$ cat config.mk
export PLATFORM = ihp-sg13g2
export DESIGN_NAME = mdu_iter_flat
export DESIGN_NICKNAME = d
export VERILOG_FILES = /design/src/rtl/mdu_pkg.sv /design/src/rtl/mdu_iter_if.sv /design/src/rtl/mdu_step.sv /design/src/rtl/mdu_iter.sv /design/src/flat_wrapper.sv
export SDC_FILE = /design/constraint.sdc
export NUM_CORES = 1
export LEC_CHECK = 0
export ABC_AREA = 1
export BUFFER_PORTS_ARGS = -buffer_cell sg13g2_buf_2
export CAP_MARGIN = 10
export CORE_ASPECT_RATIO = 0.6
export CORE_MARGIN = 22
export CORE_UTILIZATION = 56
export DETAILED_ROUTE_END_ITERATION = 12
export PLACE_DENSITY = 0.86
export SLEW_MARGIN = 10
export SYNTH_ARGS = -nofsm -noshare
export SYNTH_HDL_FRONTEND = slang
export SYNTH_HIERARCHICAL = 1
export SYNTH_SLANG_ARGS = --single-unit
export TNS_END_PERCENT = 1
$ cat constraint.sdc
create_clock -name clk -period 6.9 [get_ports clk]
set_clock_uncertainty 0.2 [all_clocks]
set_input_delay 1.035 -clock clk [delete_from_list [all_inputs] [get_ports clk]]
set_output_delay 1.035 -clock clk [all_outputs]
set_load 0.05 [all_outputs]
$ cat src/rtl/mdu_pkg.sv
// mdu_pkg: shared constants for the iterative multiply/divide unit.
//   - op encodings carried on the request bus
//   - FSM state encodings (legacy-compatible localparam constants)
//   - default datapath width, last iteration index, divide-by-zero LO value
package mdu_pkg;

  localparam int MDU_WIDTH = 32;

  localparam logic [1:0] OP_MULT  = 2'b00;
  localparam logic [1:0] OP_MULTU = 2'b01;
  localparam logic [1:0] OP_DIV   = 2'b10;
  localparam logic [1:0] OP_DIVU  = 2'b11;

  localparam logic [1:0] S_IDLE = 2'b00;
  localparam logic [1:0] S_CALC = 2'b01;
  localparam logic [1:0] S_FIX  = 2'b10;

  localparam int ITER_LAST = MDU_WIDTH - 1;
  localparam logic [MDU_WIDTH-1:0] DIV0_LO = {MDU_WIDTH{1'b1}};

endpackage

$ cat src/rtl/mdu_iter_if.sv
// mdu_iter_if: request/response bundle between the decode/control path and
// the multiply/divide unit.
//   master (control path): drives start, op, a, b, hi_we, lo_we, wdata
//   slave  (mdu_iter)     : drives busy, done, hi, lo
interface mdu_iter_if
  import mdu_pkg::*;
#(
  parameter int WIDTH = MDU_WIDTH
);
  logic             start;
  logic [1:0]       op;
  logic [WIDTH-1:0] a;
  logic [WIDTH-1:0] b;
  logic             hi_we;
  logic             lo_we;
  logic [WIDTH-1:0] wdata;
  logic             busy;
  logic             done;
  logic [WIDTH-1:0] hi;
  logic [WIDTH-1:0] lo;

  modport master (
    output start, op, a, b, hi_we, lo_we, wdata,
    input  busy, done, hi, lo
  );

  modport slave (
    input  start, op, a, b, hi_we, lo_we, wdata,
    output busy, done, hi, lo
  );
endinterface

$ cat src/rtl/mdu_step.sv
// mdu_step: one combinational iteration of the multiply/divide datapath.
// Ports:
//   i_div  - 0: shift-add multiply step, 1: restoring shift-subtract step
//   i_p    - working register {upper, lower}
//            multiply: {partial product, remaining multiplier bits}
//            divide  : {partial remainder, dividend/quotient bits}
//   i_opnd - multiplicand (multiply) or divisor (divide), magnitude only
//   o_p    - working register after this iteration
module mdu_step
  import mdu_pkg::*;
#(
  parameter int WIDTH = MDU_WIDTH
) (
  input  logic               i_div,
  input  logic [2*WIDTH-1:0] i_p,
  input  logic [WIDTH-1:0]   i_opnd,
  output logic [2*WIDTH-1:0] o_p
);

  logic [WIDTH:0]   w_sum;
  logic [WIDTH:0]   w_shift;
  logic [WIDTH-1:0] w_diff;
  logic             w_ge;

  // Single iteration: add-then-shift-right for multiply, shift-left-then-trial-subtract for divide
  always_comb begin
    w_sum   = {1'b0, i_p[2*WIDTH-1:WIDTH]} +
              (i_p[0] ? {1'b0, i_opnd} : {(WIDTH+1){1'b0}});
    w_shift = i_p[2*WIDTH-1:WIDTH-1];
    w_ge    = (w_shift >= {1'b0, i_opnd});
    // Remainder stays below the divisor, so the true difference fits in WIDTH bits
    w_diff  = w_shift[WIDTH-1:0] - i_opnd;
    if (i_div) begin
      if (w_ge) begin
        o_p = {w_diff, i_p[WIDTH-2:0], 1'b1};
      end else begin
        o_p = {w_shift[WIDTH-1:0], i_p[WIDTH-2:0], 1'b0};
      end
    end else begin
      o_p = {w_sum, i_p[WIDTH-1:1]};
    end
  end

endmodule

$ cat src/rtl/mdu_iter.sv
// mdu_iter: iterative MIPS multiply/divide unit with HI/LO registers.
// Ports:
//   clk   - rising-edge clock
//   rst_n - asynchronous active-low reset
//   bus   - mdu_iter_if.slave: start/op/a/b request, hi_we/lo_we/wdata
//           mthi/mtlo writes, busy/done status, hi/lo results
// Operation: magnitudes are processed unsigned for WIDTH iterations in
// S_CALC, signs are applied in S_FIX, which writes HI/LO and pulses done.
// Build option: MDU_FAST_MULT_EN makes mult/multu finish in one S_CALC cycle.
module mdu_iter
  import mdu_pkg::*;
#(
  parameter int WIDTH = MDU_WIDTH
) (
  input  logic clk,
  input  logic rst_n,
  mdu_iter_if.slave bus
);

  localparam int CNT_W = $clog2(WIDTH);
  localparam logic [CNT_W-1:0] CNT_LAST = CNT_W'(WIDTH - 1);

  logic [1:0]         r_state;
  logic [CNT_W-1:0]   r_cnt;
  logic [2*WIDTH-1:0] r_p;
  logic [WIDTH-1:0]   r_opnd;
  logic               r_div;
  logic               r_neg_q;
  logic               r_neg_r;
  logic               r_div0;
  logic               r_busy;
  logic               r_done;
  logic [WIDTH-1:0]   r_hi;
  logic [WIDTH-1:0]   r_lo;

  logic               w_is_div;
  logic               w_a_neg;
  logic               w_b_neg;
  logic [WIDTH-1:0]   w_abs_a;
  logic [WIDTH-1:0]   w_abs_b;
  logic [2*WIDTH-1:0] w_p_next;
  logic [2*WIDTH-1:0] w_prod;
  logic [WIDTH-1:0]   w_quo;
  logic [WIDTH-1:0]   w_rem;
  logic [WIDTH-1:0]   w_hi_fix;
  logic [WIDTH-1:0]   w_lo_fix;

  mdu_step #(.WIDTH(WIDTH)) u_step (
    .i_div  (r_div),
    .i_p    (r_p),
    .i_opnd (r_opnd),
    .o_p    (w_p_next)
  );

  // Decode the incoming request and take operand magnitudes for signed ops
  always_comb begin
    w_is_div = (bus.op == OP_DIV) || (bus.op == OP_DIVU);
    w_a_neg  = ((bus.op == OP_MULT) || (bus.op == OP_DIV)) && bus.a[WIDTH-1];
    w_b_neg  = ((bus.op == OP_MULT) || (bus.op == OP_DIV)) && bus.b[WIDTH-1];
    w_abs_a  = w_a_neg ? -bus.a : bus.a;
    w_abs_b  = w_b_neg ? -bus.b : bus.b;
  end

  // Sign correction of the finished magnitude result; remainder follows the dividend
  always_comb begin
    w_prod = r_neg_q ? -r_p : r_p;
    w_quo  = r_neg_q ? -r_p[WIDTH-1:0] : r_p[WIDTH-1:0];
    w_rem  = r_neg_r ? -r_p[2*WIDTH-1:WIDTH] : r_p[2*WIDTH-1:WIDTH];
    if (r_div) begin
      w_hi_fix = w_rem;
      w_lo_fix = r_div0 ? {WIDTH{1'b1}} : w_quo;
    end else begin
      w_hi_fix = w_prod[2*WIDTH-1:WIDTH];
      w_lo_fix = w_prod[WIDTH-1:0];
    end
  end

  // Control FSM, iteration datapath and HI/LO architectural registers
  always_ff @(posedge clk or negedge rst_n) begin
    if (!rst_n) begin
      r_state <= S_IDLE;
      r_cnt   <= {CNT_W{1'b0}};
      r_p     <= {(2*WIDTH){1'b0}};
      r_opnd  <= {WIDTH{1'b0}};
      r_div   <= 1'b0;
      r_neg_q <= 1'b0;
      r_neg_r <= 1'b0;
      r_div0  <= 1'b0;
      r_busy  <= 1'b0;
      r_done  <= 1'b0;
      r_hi    <= {WIDTH{1'b0}};
      r_lo    <= {WIDTH{1'b0}};
    end else begin
      r_done <= 1'b0;
      case (r_state)
        S_IDLE: begin
          if (bus.hi_we) r_hi <= bus.wdata;
          if (bus.lo_we) r_lo <= bus.wdata;
          if (bus.start) begin
            // Divide iterates on the dividend, multiply on the multiplier
            r_p     <= {{WIDTH{1'b0}}, (w_is_div ? w_abs_a : w_abs_b)};
            r_opnd  <= w_is_div ? w_abs_b : w_abs_a;
            r_div   <= w_is_div;
            r_neg_q <= w_a_neg ^ w_b_neg;
            r_neg_r <= w_a_neg;
            r_div0  <= w_is_div && (bus.b == {WIDTH{1'b0}});
            r_cnt   <= {CNT_W{1'b0}};
            r_busy  <= 1'b1;
            r_state <= S_CALC;
          end
        end
        S_CALC: begin
`ifdef MDU_FAST_MULT_EN
          if (!r_div) begin
            r_p     <= {{WIDTH{1'b0}}, r_opnd} * {{WIDTH{1'b0}}, r_p[WIDTH-1:0]};
            r_state <= S_FIX;
          end else begin
            r_p   <= w_p_next;
            r_cnt <= r_cnt + CNT_W'(1'b1);
            if (r_cnt == CNT_LAST) r_state <= S_FIX;
          end
`else
          r_p   <= w_p_next;
          r_cnt <= r_cnt + CNT_W'(1'b1);
          if (r_cnt == CNT_LAST) r_state <= S_FIX;
`endif
        end
        S_FIX: begin
          r_hi    <= w_hi_fix;
          r_lo    <= w_lo_fix;
          r_done  <= 1'b1;
          r_busy  <= 1'b0;
          r_state <= S_IDLE;
        end
        default: begin
          r_busy  <= 1'b0;
          r_state <= S_IDLE;
        end
      endcase
    end
  end

  assign bus.busy = r_busy;
  assign bus.done = r_done;
  assign bus.hi   = r_hi;
  assign bus.lo   = r_lo;

endmodule

$ cat src/flat_wrapper.sv
// flat-port wrapper written by rule: the top's interface ports become plain ports
module mdu_iter_flat import mdu_pkg::*;
#(
  parameter int WIDTH = MDU_WIDTH
)
  (clk, rst_n, bus_start, bus_op, bus_a, bus_b, bus_hi_we, bus_lo_we, bus_wdata, bus_busy, bus_done, bus_hi, bus_lo);
  mdu_iter_if #(.WIDTH(WIDTH)) bus_i ();
  input  logic clk;
  input  logic rst_n;
  input wire logic [$bits(bus_i.start)-1:0] bus_start;
  input wire logic [$bits(bus_i.op)-1:0] bus_op;
  input wire logic [$bits(bus_i.a)-1:0] bus_a;
  input wire logic [$bits(bus_i.b)-1:0] bus_b;
  input wire logic [$bits(bus_i.hi_we)-1:0] bus_hi_we;
  input wire logic [$bits(bus_i.lo_we)-1:0] bus_lo_we;
  input wire logic [$bits(bus_i.wdata)-1:0] bus_wdata;
  output wire logic [$bits(bus_i.busy)-1:0] bus_busy;
  output wire logic [$bits(bus_i.done)-1:0] bus_done;
  output wire logic [$bits(bus_i.hi)-1:0] bus_hi;
  output wire logic [$bits(bus_i.lo)-1:0] bus_lo;
  assign bus_i.start = bus_start;
  assign bus_i.op = bus_op;
  assign bus_i.a = bus_a;
  assign bus_i.b = bus_b;
  assign bus_i.hi_we = bus_hi_we;
  assign bus_i.lo_we = bus_lo_we;
  assign bus_i.wdata = bus_wdata;
  assign bus_busy = bus_i.busy;
  assign bus_done = bus_i.done;
  assign bus_hi = bus_i.hi;
  assign bus_lo = bus_i.lo;
  mdu_iter #(.WIDTH(WIDTH)) u_core (.clk(clk), .rst_n(rst_n), .bus(bus_i));
endmodule
==> impl_metrics.toml, run 1 <==
[floorplanning]
io-pin-count = 169
die_w_um = 324
placementRows = 44
tap_cells = 0
starting_density_of_the_core_pct = 56.5
die_height_um = 212
design.core.area_um2 = 46500
design.die.area_um2 = 68500

[cts]
postCtsSetupRepairBufs = 0
clockRootBuffer = "buf_16"
cts_resized = 0
cts.sink_count = 173
tritoncts = "built"
clk_transition_reported_paths_ns = 0.02
post_cts_hold_buffer_count = 0
htreeDepth = 5
cts_inserted_buffers = 49
ctsLongestPathBuffers = 3
clk_latency_ns = 0.29

[route]
drt-total-wl_um = 72500
drc = 0
residual_antenna_violating_net_count_after_detailed_routing = 0
wl_per_cell_um = 29.1
detailedRoute.firstPassIterationCount = 5
avgViaCountPerCell = 6.76
drt_iter0_markers = 1315
num_vias = 16800

[finish]
most_frequent_cells_in_the_layout = "nand2_1, inv_1, o21ai_1"
proportion_of_layout_cells_with_a_drive_suffix_above_1_pct = 12.1
final_nets = 2581
final_core_utilization_pct = 65.0
flow.area_growth_from_synthesis_pct = 15.1
antenna-diode-count = 0
instances_no_fill = 2489
postLayoutCellArea_um2 = 30200
most_common_library_cell_in_the_layout_ignoring_fill_and_taps = "nand2_1"

[pwr]
static_leakage_nw = 1220
power.density_cell_area_nw_per_um2 = 240
ir_drop_v = 0.00703

[timing]
fin_tns_setup_ns = 0
max_freq_mhz = 257
max_slew.worst_pin.slew_ns = 0.354
slew-limit-headroom_pct = 85.9
minimum_clock_period_after_layout_ns = 3.89
setup_viol = 0
timing_max_transition_violations_final = 0
unrepaired_setup_endpoints_after_global_routing = "false"
timing_hold_violations_final = 0
layout_worst_path_cycle_share_pct = 56.4
drv_fanout = 1
fin_hold_ws_ns = 0.106

[hold_path]
worst_hold_startpoint = "u_core/r_cnt[2]"
hold_class = "reg2reg"

[worst_setup_path]
critical_path.endpoint_type = "flop"
worst-endpoint-arrival_ns = 3.85
slowest_stage = "dfrbpq_1"
setup.worst_path.start = "u_core/r_p[32]"
crit_type = "reg2reg"
cpPeakStageDelay_ns = 0.24
kind_of_start_point_of_the_critical_path = "flop"
r2r-start = "u_core/r_p[32]"
cp_max_fanout = 8
cp.required_ns = 6.86
ff2ff_setup_slack_ns = 3.01
cp_common_cell = "nand2_2"

[yosys]
synth_warnings = 5
synth.lib_cells_used.distinct = 35
netlist_instances = 2195
synth_area_per_cell_um2 = 12.0
yosys-top-cells-area = "dfrbpq_1, nand2_1, o21ai_1, a21oi_1, xnor2_1"
synth.net_count = 2298
synth_top_cell_area_share_pct = 32.3
yosysTopAreaCell = "dfrbpq_1"
synth_seq_area_share_pct = 32.3
syn_area_um2 = 26300
synth.ff_latch_count = 173

[global_route]
via_count_of_the_first_global_routing_pass = 15700
leftover_overflow_at_the_end_of_global_routing = 0
track_usage_pct = 13.6
grt_first_pass_wirelength_um = 109000
number_of_antenna_violations_at_the_first_check_in_global_routing = 0
grt_max_degree = 17

[placement]
post_dp_cell_area_um2 = 27900
gp_congestion = 0.568
dp_cells = 2427
dpl.hpwl_um = 57800
io_buffer_count = 168

[flow_run]
maxCapViolCount = 0

[outcome]
status = "complete, but fails checks"
failing_checks = "max-fanout violations"
==> critical path, delay by kind of cell, from the launching register on <==
kind | cells | cell delay [ns]
AO/OA/AOI/OAI | 4 | 0.33
flip-flops | 1 | 0.24
buffers and inverters | 3 | 0.47
AND/OR/NAND/NOR | 36 | 2.51
==> kinds of logic (layout without fill, tap and decap cells) <==
kind of cell	after synthesis	count (layout)	share of synthesized area, %
XOR/XNOR	116	116	6.41
buffers and inverters	353	647	9.40
AO/OA/AOI/OAI	567	567	20.5
flip-flops	173	173	32.3
AND/OR/NAND/NOR	986	986	31.5
==> sequential cells by signal, indices dropped and copies added (netlist names) <==
name / flops
u_core/r_p: 64
u_core/bus.hi: 32
u_core/bus.lo: 32
u_core/r_opnd: 32
u_core/r_cnt: 5
u_core/r_state: 2
u_core/bus.busy: 1
u_core/bus.done: 1
u_core/r_div: 1
u_core/r_div0: 1
u_core/r_neg_q: 1
u_core/r_neg_r: 1
==> cell usage after synthesis <==
library cell	instances
inv_4	1
nand2_2	53
a22oi_1	77
dfrbpq_1	173
nor2b_1	72
nor4_1	6
buf_8	15
buf_16	1
and3_1	5
or2_1	1
nand3b_1	20
and2_1	5
nor2_2	5
a21oi_1	223
nor3_2	7
inv_2	5
nand4_1	17
xor2_1	25
a21o_1	13
inv_8	1
nor2b_2	4
buf_4	5
xnor2_1	91
o21ai_1	246
a221oi_1	1
nor3_1	48
nand2b_2	2
nand2b_1	49
inv_1	237
a21oi_2	7
nand2_1	387
buf_1	87
buf_2	1
nand3_1	142
nor2_1	163
==> power by group <==
| part | total, mW | switching (mW) | internal, mW |
|---|---|---|---|
| logic | 3.38 | 2.23 | 1.15 |
| registers | 2.42 | 0.371 | 2.05 |
| clock network | 1.45 | 0.414 | 1.03 |
==> final timing paths <==
check,end,depth (start not counted)
max,u_core/r_p[36],43
min in group asynchronous,u_core/r_p[11],1
min reg2reg,u_core/r_cnt[2],1
min,u_core/r_cnt[2],1
max reg2reg,u_core/r_p[36],43
max in group asynchronous,u_core/bus.hi[22],6
==> layer usage <==
| layer | wire length (µm) | GRT usage [%] | up-vias |
|---|---|---|---|
| Metal5 | 674 | 0.171 | - |
| Metal2 | 33800 | 32.5 | 7764 |
| Metal4 | 5670 | 0.484 | 60 |
| Metal3 | 32300 | 22.3 | 1032 |
| Metal1 | - | - | 7973 |
==> cell type report <==
cell class | instances | area, µm²
Inverter | 244 | 1360
Fill cell | 2345 | 16200
Multi-Input combinational cell | 1669 | 15300
Clock buffer | 49 | 2220
Sequential cell | 173 | 8480
Timing Repair Buffer | 341 | 2780
Clock inverter | 13 | 70.8
==> stage by stage <==
| step | setup slack, ns | power, mW |
|---|---|---|
| after floorplan | 3.94 | 4.81 |
| after global placement | 3.37 | 5.54 |
| after detailed placement | 3.18 | 5.66 |
| after CTS | 3.14 | 7.15 |
| after global routing | 2.76 | 7.62 |
| final | 3.01 | 7.25 |
Note: power is estimated with default switching activity, not from simulation.
==> run 2, diff against run 1 <==
--- a/config.mk
+++ b/config.mk
@@ -5,14 +5,14 @@
 export SDC_FILE = /design/constraint.sdc
 export NUM_CORES = 1
 export LEC_CHECK = 0
-export ABC_AREA = 1
+export ABC_AREA = 0
 export BUFFER_PORTS_ARGS = -buffer_cell sg13g2_buf_2
 export CAP_MARGIN = 10
 export CORE_ASPECT_RATIO = 0.6
 export CORE_MARGIN = 22
 export CORE_UTILIZATION = 56
 export DETAILED_ROUTE_END_ITERATION = 12
-export PLACE_DENSITY = 0.86
+export PLACE_DENSITY = 0.89
 export SLEW_MARGIN = 10
 export SYNTH_ARGS = -nofsm -noshare
 export SYNTH_HDL_FRONTEND = slang
==> constraint.sdc (replaced) <==
create_clock -name clk -period 3.1 [get_ports clk]
set_clock_uncertainty 0.2 [all_clocks]
set_input_delay 0.465 -clock clk [delete_from_list [all_inputs] [get_ports clk]]
set_output_delay 0.465 -clock clk [all_outputs]
set_load 0.05 [all_outputs]
==> run 2 against run 1 <==
The run ends with max-fanout violations, negative setup slack unresolved; highest routed layer unchanged; first-iteration DRC count is 47% higher; largest power group unchanged; combinational power rose to 3.1 times the previous value; sequential power rose by 130%.
==> impl_metrics.toml, run 2 <==
[route]
detailedRoute.firstPassIterationCount = 6
residual_antenna_violating_net_count_after_detailed_routing = 0
drt_iter0_markers = 1931
num_vias = 18700
wl_per_cell_um = 34.3
drt-total-wl_um = 87500
avgViaCountPerCell = 7.33
drc = 0

[floorplanning]
die_height_um = 219
design.die.area_um2 = 73200
io-pin-count = 169
die_w_um = 335
design.core.area_um2 = 49400
tap_cells = 0
starting_density_of_the_core_pct = 57.5
placementRows = 45

[yosys]
synth.ff_latch_count = 173
cell_with_the_most_instances_after_synthesis = "o21ai_1"
netlist_instances = 2163
synth_warnings = 5
yosysTopAreaCell = "dfrbpq_1"
synth-main-ff-cell = "dfrbpq_1"
synth_seq_area_share_pct = 29.8
synth.net_count = 2266
syn_area_um2 = 28400
synth_area_per_cell_um2 = 13.1
synthTopCellsByCount = "o21ai_1, nand2_1, dfrbpq_1"
synth.lib_cells_used.distinct = 39
synth_top_cell_area_share_pct = 29.8
yosys-top-cells-area = "dfrbpq_1, o21ai_1, xnor2_1, nand2_1, a21oi_1"

[global_route]
grt_util_metal3_pct = 25.3
metal4_usage_grt_pct = 1.28
global_route.usage.metal2_pct = 30.6
grt_first_pass_wirelength_um = 125000
grt-busiest-layer = "Metal2"
via_count_of_the_first_global_routing_pass = 17300
grt_max_degree = 17
track_usage_pct = 14.6
number_of_antenna_violations_at_the_first_check_in_global_routing = 0
leftover_overflow_at_the_end_of_global_routing = 0

[finish]
most_common_library_cell_in_the_layout_ignoring_fill_and_taps = "buf_1"
final_core_utilization_pct = 67.4
flow.area_growth_from_synthesis_pct = 17.2
max_flop_register = "u_core/r_p"
n_fill_cell = 2245
number_of_flip_flops_under_the_largest_register_name = 64
antenna-diode-count = 0
proportion_of_layout_cells_with_a_drive_suffix_above_1_pct = 12.0
final_nets = 2644
most_frequent_cells_in_the_layout = "buf_1, o21ai_1, nand2_1"

[hold_path]
worst_hold_startpoint = "u_core/bus.busy"
worst_hold_path.endpoint = "u_core/bus.busy"
hold_class = "reg2reg"
hold_depth = 1

[cts]
cts.sink_count = 173
htreeDepth = 5
cts_inserted_buffers = 49
tritoncts = "built"
clk_latency_ns = 0.29
clockRootBuffer = "buf_16"
ctsLongestPathBuffers = 3
clk_transition_reported_paths_ns = 0.02

[timing]
slew-limit-headroom_pct = 76.8
timing_max_transition_violations_final = 0
timing_hold_violations_final = 0
finalWorstSetupSlack_ns = -0.123
setup_viol = 10
max_slew.worst_pin.slew_ns = 0.581
max_freq_mhz = 310
minimum_clock_period_after_layout_ns = 3.22
drv_fanout = 1
unrepaired_setup_endpoints_after_global_routing = "true"
fin_hold_ws_ns = 0.126
layout_worst_path_cycle_share_pct = 104

[placement]
gp_congestion = 0.638
dpl.hpwl_um = 66800
io_buffer_count = 168

[pwr]
static_leakage_nw = 1280
seqPwrFrac_pct = 28.8
internal_power_mw = 11.0
netSwitchingFraction_pct = 43.3
ir_drop_v = 0.0113
power.net_switching_mw = 8.40
share_of_total_power_in_combinational_logic_pct = 54.7
power.density_cell_area_nw_per_um2 = 582
power.clock.fraction_pct = 16.5

[worst_setup_path]
cpPeakStageDelay_ns = 0.24
critPathTopFamily = "simple AND/OR/NAND/NOR gates"
timing.rr.end = "u_core/r_p[62]"
ff2ff_setup_slack_ns = -0.12
crit_type = "reg2reg"
critical_path.endpoint_type = "flop"
cp_common_cell = "a221oi_1"
reg2reg_depth = 25
r2r-start = "u_core/r_p[45]"
worst-endpoint-arrival_ns = 3.20
timing.critical_path.buf_inv = 7
slowest_stage = "a221oi_1"
kind_of_start_point_of_the_critical_path = "flop"
cp.required_ns = 3.08
cp_max_fanout = 5

[outcome]
failing_checks = "max-fanout violations, negative setup slack"
status = "complete, but fails checks"

[flow_run]
maxCapViolCount = 0
## run 2: cell count changes after synthesis, moves of 59 or more
cell and change:
buf_1 +59, mux2_1 +79, inv_1 -131, xor2_1 +64, nand3_1 -96, xnor2_1 +68, nand2_1 -152
## run 2: how the worst max path moves through the flow
| stage | from | end | slack (ns) | depth (start not counted) |
|---|---|---|---|---|
| 3_5_place_dp | u_core/r_p[0] | u_core/r_p[61] | -0.14 | 22 |
| 3_3_place_gp | u_core/r_p[0] | u_core/r_p[61] | 0.12 | 21 |
| 6_report | u_core/r_p[45] | u_core/r_p[62] | -0.12 | 25 |
| 4_1_cts | u_core/r_p[45] | u_core/r_p[61] | -0.004 | 21 |
| 2_1_floorplan | u_core/r_p[40] | u_core/r_p[61] | 0.28 | 21 |
| 5_1_grt | u_core/r_p[45] | u_core/r_p[61] | -0.19 | 24 |
## run 2: per-layer routing
| layer | wire [µm] | vias to the layer above | share of wire, % |
|---|---|---|---|
| Metal4 | 9160 | 160 | 10 |
| Metal1 | - | 8309 | - |
| Metal5 | 3510 | - | 4.0 |
| Metal3 | 40600 | 1703 | 46 |
| Metal2 | 34200 | 8526 | 39 |
## run 2: area by class of cell
class / count / area, µm² / area share (%)
flip-flops and latches: 173 / 8500 / 25.5
clock inverters: 13 / 70.8 / 0.212
repair buffers: 520 / 4300 / 12.9
clock buffers: 49 / 2220 / 6.67
inverters: 115 / 646 / 1.94
multi-input cells: 1682 / 17600 / 52.7
## run 2: metrics by stage
| stage | TNS (ns) | total power [mW] | setup slack (ns) | area [µm²] | std cells |
|---|---|---|---|---|---|
| 6_report | -0.493 | 19.4 | -0.123 | 33300 | 2552 |
| 4_1_cts | -0.00423 | 18.6 | -0.00423 | 32900 | 2526 |
| 3_3_place_gp | 0 | 14.7 | 0.122 | 30400 | 2435 |
| 5_1_grt | -2.56 | 20.1 | -0.185 | 33300 | 2552 |
| 2_1_floorplan | 0 | 12.3 | 0.279 | 28400 | 2163 |
| 3_5_place_dp | -0.352 | 15.1 | -0.139 | 30400 | 2435 |
## run 2: power by group through the flow
stage / clock, mW / sequential, mW / combinational, mW
after floorplan: 0 / 5.64 / 6.66
after global placement: 0 / 5.45 / 9.23
after detailed placement: 0 / 5.49 / 9.58
after CTS: 3.17 / 5.50 / 9.89
after global routing: 3.29 / 5.63 / 11.2
final: 3.19 / 5.59 / 10.6
## run 2: timing repair
item,4_1_cts,5_1_grt
hold buffers,0,0
resized for setup,6,38
setup buffers,29,33
setup endpoints to repair,3,29
pin swaps,7,31
## run 2: kinds of logic after synthesis
group / synth area share [%]
mux: 5.11
flops: 29.8
compound gates: 21.7
xor+xnor: 12.7
buf+inv: 8.61
simple gates: 22.1
## run 2: worst reg2reg max path: cells and delay by family, from the launching register on
kind            cells  stage delay, ns
simple gates        9            1.06
compound gates      9            0.96
buf+inv             7            0.66
flops               1            0.22
==> run 3, diff against run 2 <==
--- a/config.mk
+++ b/config.mk
@@ -12,7 +12,7 @@
 export CORE_MARGIN = 22
 export CORE_UTILIZATION = 56
 export DETAILED_ROUTE_END_ITERATION = 12
-export PLACE_DENSITY = 0.89
+export PLACE_DENSITY = 0.86
 export SLEW_MARGIN = 10
 export SYNTH_ARGS = -nofsm -noshare
 export SYNTH_HDL_FRONTEND = slang
==> constraint.sdc (replaced) <==
create_clock -name clk -period 3.2 [get_ports clk]
set_clock_uncertainty 0.2 [all_clocks]
set_input_delay 0.48 -clock clk [delete_from_list [all_inputs] [get_ports clk]]
set_output_delay 0.48 -clock clk [all_outputs]
set_load 0.05 [all_outputs]
==> run 3 against run 2 <==
The run still ends with max-fanout violations, negative setup slack unresolved; sequential share of layout area grew 0.44 points; non-clock buffer count decreased by 66; final cell count is 2.6% lower; total power down 6.0%; routed wire length down 6.3%; first-iteration DRC count decreased by 8.6%; final area decreased by 1.7%; combinational power shrank 8%; register-to-register slack improved by 0.11 ns; setup slack improved by 0.11 ns; critical path type unchanged; largest cell class unchanged; highest routed layer unchanged.
==> impl_metrics.toml, run 3 (synthesis results as in run 2) <==
[outcome]
status = "complete, but fails checks"
failing_checks = "max-fanout violations, negative setup slack"

[finish]
final_nets = 2578
most_common_library_cell_in_the_layout_ignoring_fill_and_taps = "o21ai_1"
antenna-diode-count = 0
number_of_flip_flops_under_the_largest_register_name = 64
flow.area_growth_from_synthesis_pct = 15.2
instances_no_fill = 2486
most_frequent_cells_in_the_layout = "o21ai_1, buf_1, nand2_1"
proportion_of_layout_cells_with_a_drive_suffix_above_1_pct = 12.0
postLayoutCellArea_um2 = 32800
max_flop_register = "u_core/r_p"

[route]
avgViaCountPerCell = 7.04
wl_per_cell_um = 33.0
routedLengthmetal2_um = 32700
drt_iter0_markers = 1765
residual_antenna_violating_net_count_after_detailed_routing = 0
detailedRoute.firstPassIterationCount = 5
routed-wl-metal4_um = 6620
drc = 0
metal3_wire_len_um = 40500
num_vias = 17500
drt-total-wl_um = 82000

[cts]
clk_latency_ns = 0.29
cts_inserted_buffers = 49
clockRootBuffer = "buf_16"
tritoncts = "built"
ctsLongestPathBuffers = 3
clk_transition_reported_paths_ns = 0.02
cts.sink_count = 173
htreeDepth = 5

[hold_path]
hold_class = "reg2reg"
worst_hold_startpoint = "u_core/bus.busy"

[pwr]
ir_drop_v = 0.0108
power.density_cell_area_nw_per_um2 = 556
static_leakage_nw = 1280

[worst_setup_path]
r2r-start = "u_core/r_opnd[8]"
critical_path.endpoint_type = "flop"
cp_max_fanout = 8
kind_of_start_point_of_the_critical_path = "flop"
cp.required_ns = 3.18
setup.worst_path.start = "u_core/r_opnd[8]"
worst-endpoint-arrival_ns = 3.19
crit_type = "reg2reg"

[timing]
minimum_clock_period_after_layout_ns = 3.21
finalWorstSetupSlack_ns = -0.0112
layout_worst_path_cycle_share_pct = 100
max_slew.worst_pin.slew_ns = 0.587
unrepaired_setup_endpoints_after_global_routing = "true"
max_freq_mhz = 311
timing_max_transition_violations_final = 0
slew-limit-headroom_pct = 76.6
fin_hold_ws_ns = 0.118
timing_hold_violations_final = 0
setup_viol = 1
drv_fanout = 1

[floorplanning]
die_height_um = 219
design.die.area_um2 = 73200
io-pin-count = 169
placementRows = 45
design.core.area_um2 = 49400
die_w_um = 335
starting_density_of_the_core_pct = 57.5
tap_cells = 0

[placement]
placement.setup.worst_slack_ns = -0.0594
dpl.hpwl_um = 65900
post_dp_cell_area_um2 = 30100
dp_cells = 2405
gp_congestion = 0.623
io_buffer_count = 168

[global_route]
grt_max_degree = 17
grt_first_pass_wirelength_um = 120000
track_usage_pct = 14.0
leftover_overflow_at_the_end_of_global_routing = 0
via_count_of_the_first_global_routing_pass = 16800
number_of_antenna_violations_at_the_first_check_in_global_routing = 0

[flow_run]
maxCapViolCount = 0
-- run 3: worst max-delay path, stage by stage (launching register included) --
cell and delay, ns:
dfrbpq_2 0.22, nor2b_1 0.13, and4_1 0.16, nor4_2 0.18, nor2_2 0.07, a221oi_1 0.26, nor2b_2 0.13, nor3_2 0.14
nor4_2 0.08, a221oi_1 0.28, a21oi_1 0.10, nor3_2 0.16, a22oi_1 0.17, a22oi_1 0.19, a21o_1 0.15, o21ai_1 0.08
xnor2_1 0.13, mux2_1 0.13, a22oi_1 0.08, inv_1 0.04
-- run 3: where the power goes --
group,internal (mW),switching (mW),total [mW]
Clock,2.23,0.862,3.09
Sequential,4.43,0.968,5.39
Combinational,3.78,5.95,9.73
-- run 3: layout make-up --
cell class                      count  area [µm²]
Fill cell                        2386       16600
Sequential cell                   173        8500
Clock inverter                     13        70.8
Timing Repair Buffer              454        3720
Multi-Input combinational cell   1682       17600
Inverter                          115         644
Clock buffer                       49        2220
-- run 3: path summary, 6_finish.rpt --
kind / endpoint / cells after the start / slack, ns
min in group asynchronous: u_core/bus.lo[20] / 1 / 0.32
worst min register to register: u_core/bus.busy / 1 / 0.12
max in group asynchronous: u_core/r_p[63] / 4 / 1.66
worst max-delay path: u_core/r_p[61] / 19 / -0.01
worst max register to register: u_core/r_p[61] / 19 / -0.01
worst min-delay path: u_core/bus.busy / 1 / 0.12
-- run 3: metrics by stage --
stage                     util (%)  total power [mW]  setup TNS [ns]
final                         66.3              18.2         -0.0112
after global routing          66.3              19.0          -0.455
after CTS                     65.7              17.6               0
after detailed placement      61.0              14.4         -0.0799
after global placement        61.0              14.1               0
after floorplan                  -              11.9               0
-- run 3: metal layers --
layer   global-route usage [%]  share of wire [%]  up-vias
Metal5                   0.930                2.5        -
Metal4                    1.26                8.1      130
Metal3                    25.8                 49     1238
Metal2                    28.2                 40     7975
Metal1                       -                  -     8154
-- run 3: repair_timing --
item                                    4_1_cts  5_1_grt
hold buffers                                  0        0
endpoints found under the setup margin        2       33
resized for setup                             0       44
pin swaps                                     1       27
setup buffers                                 2       17
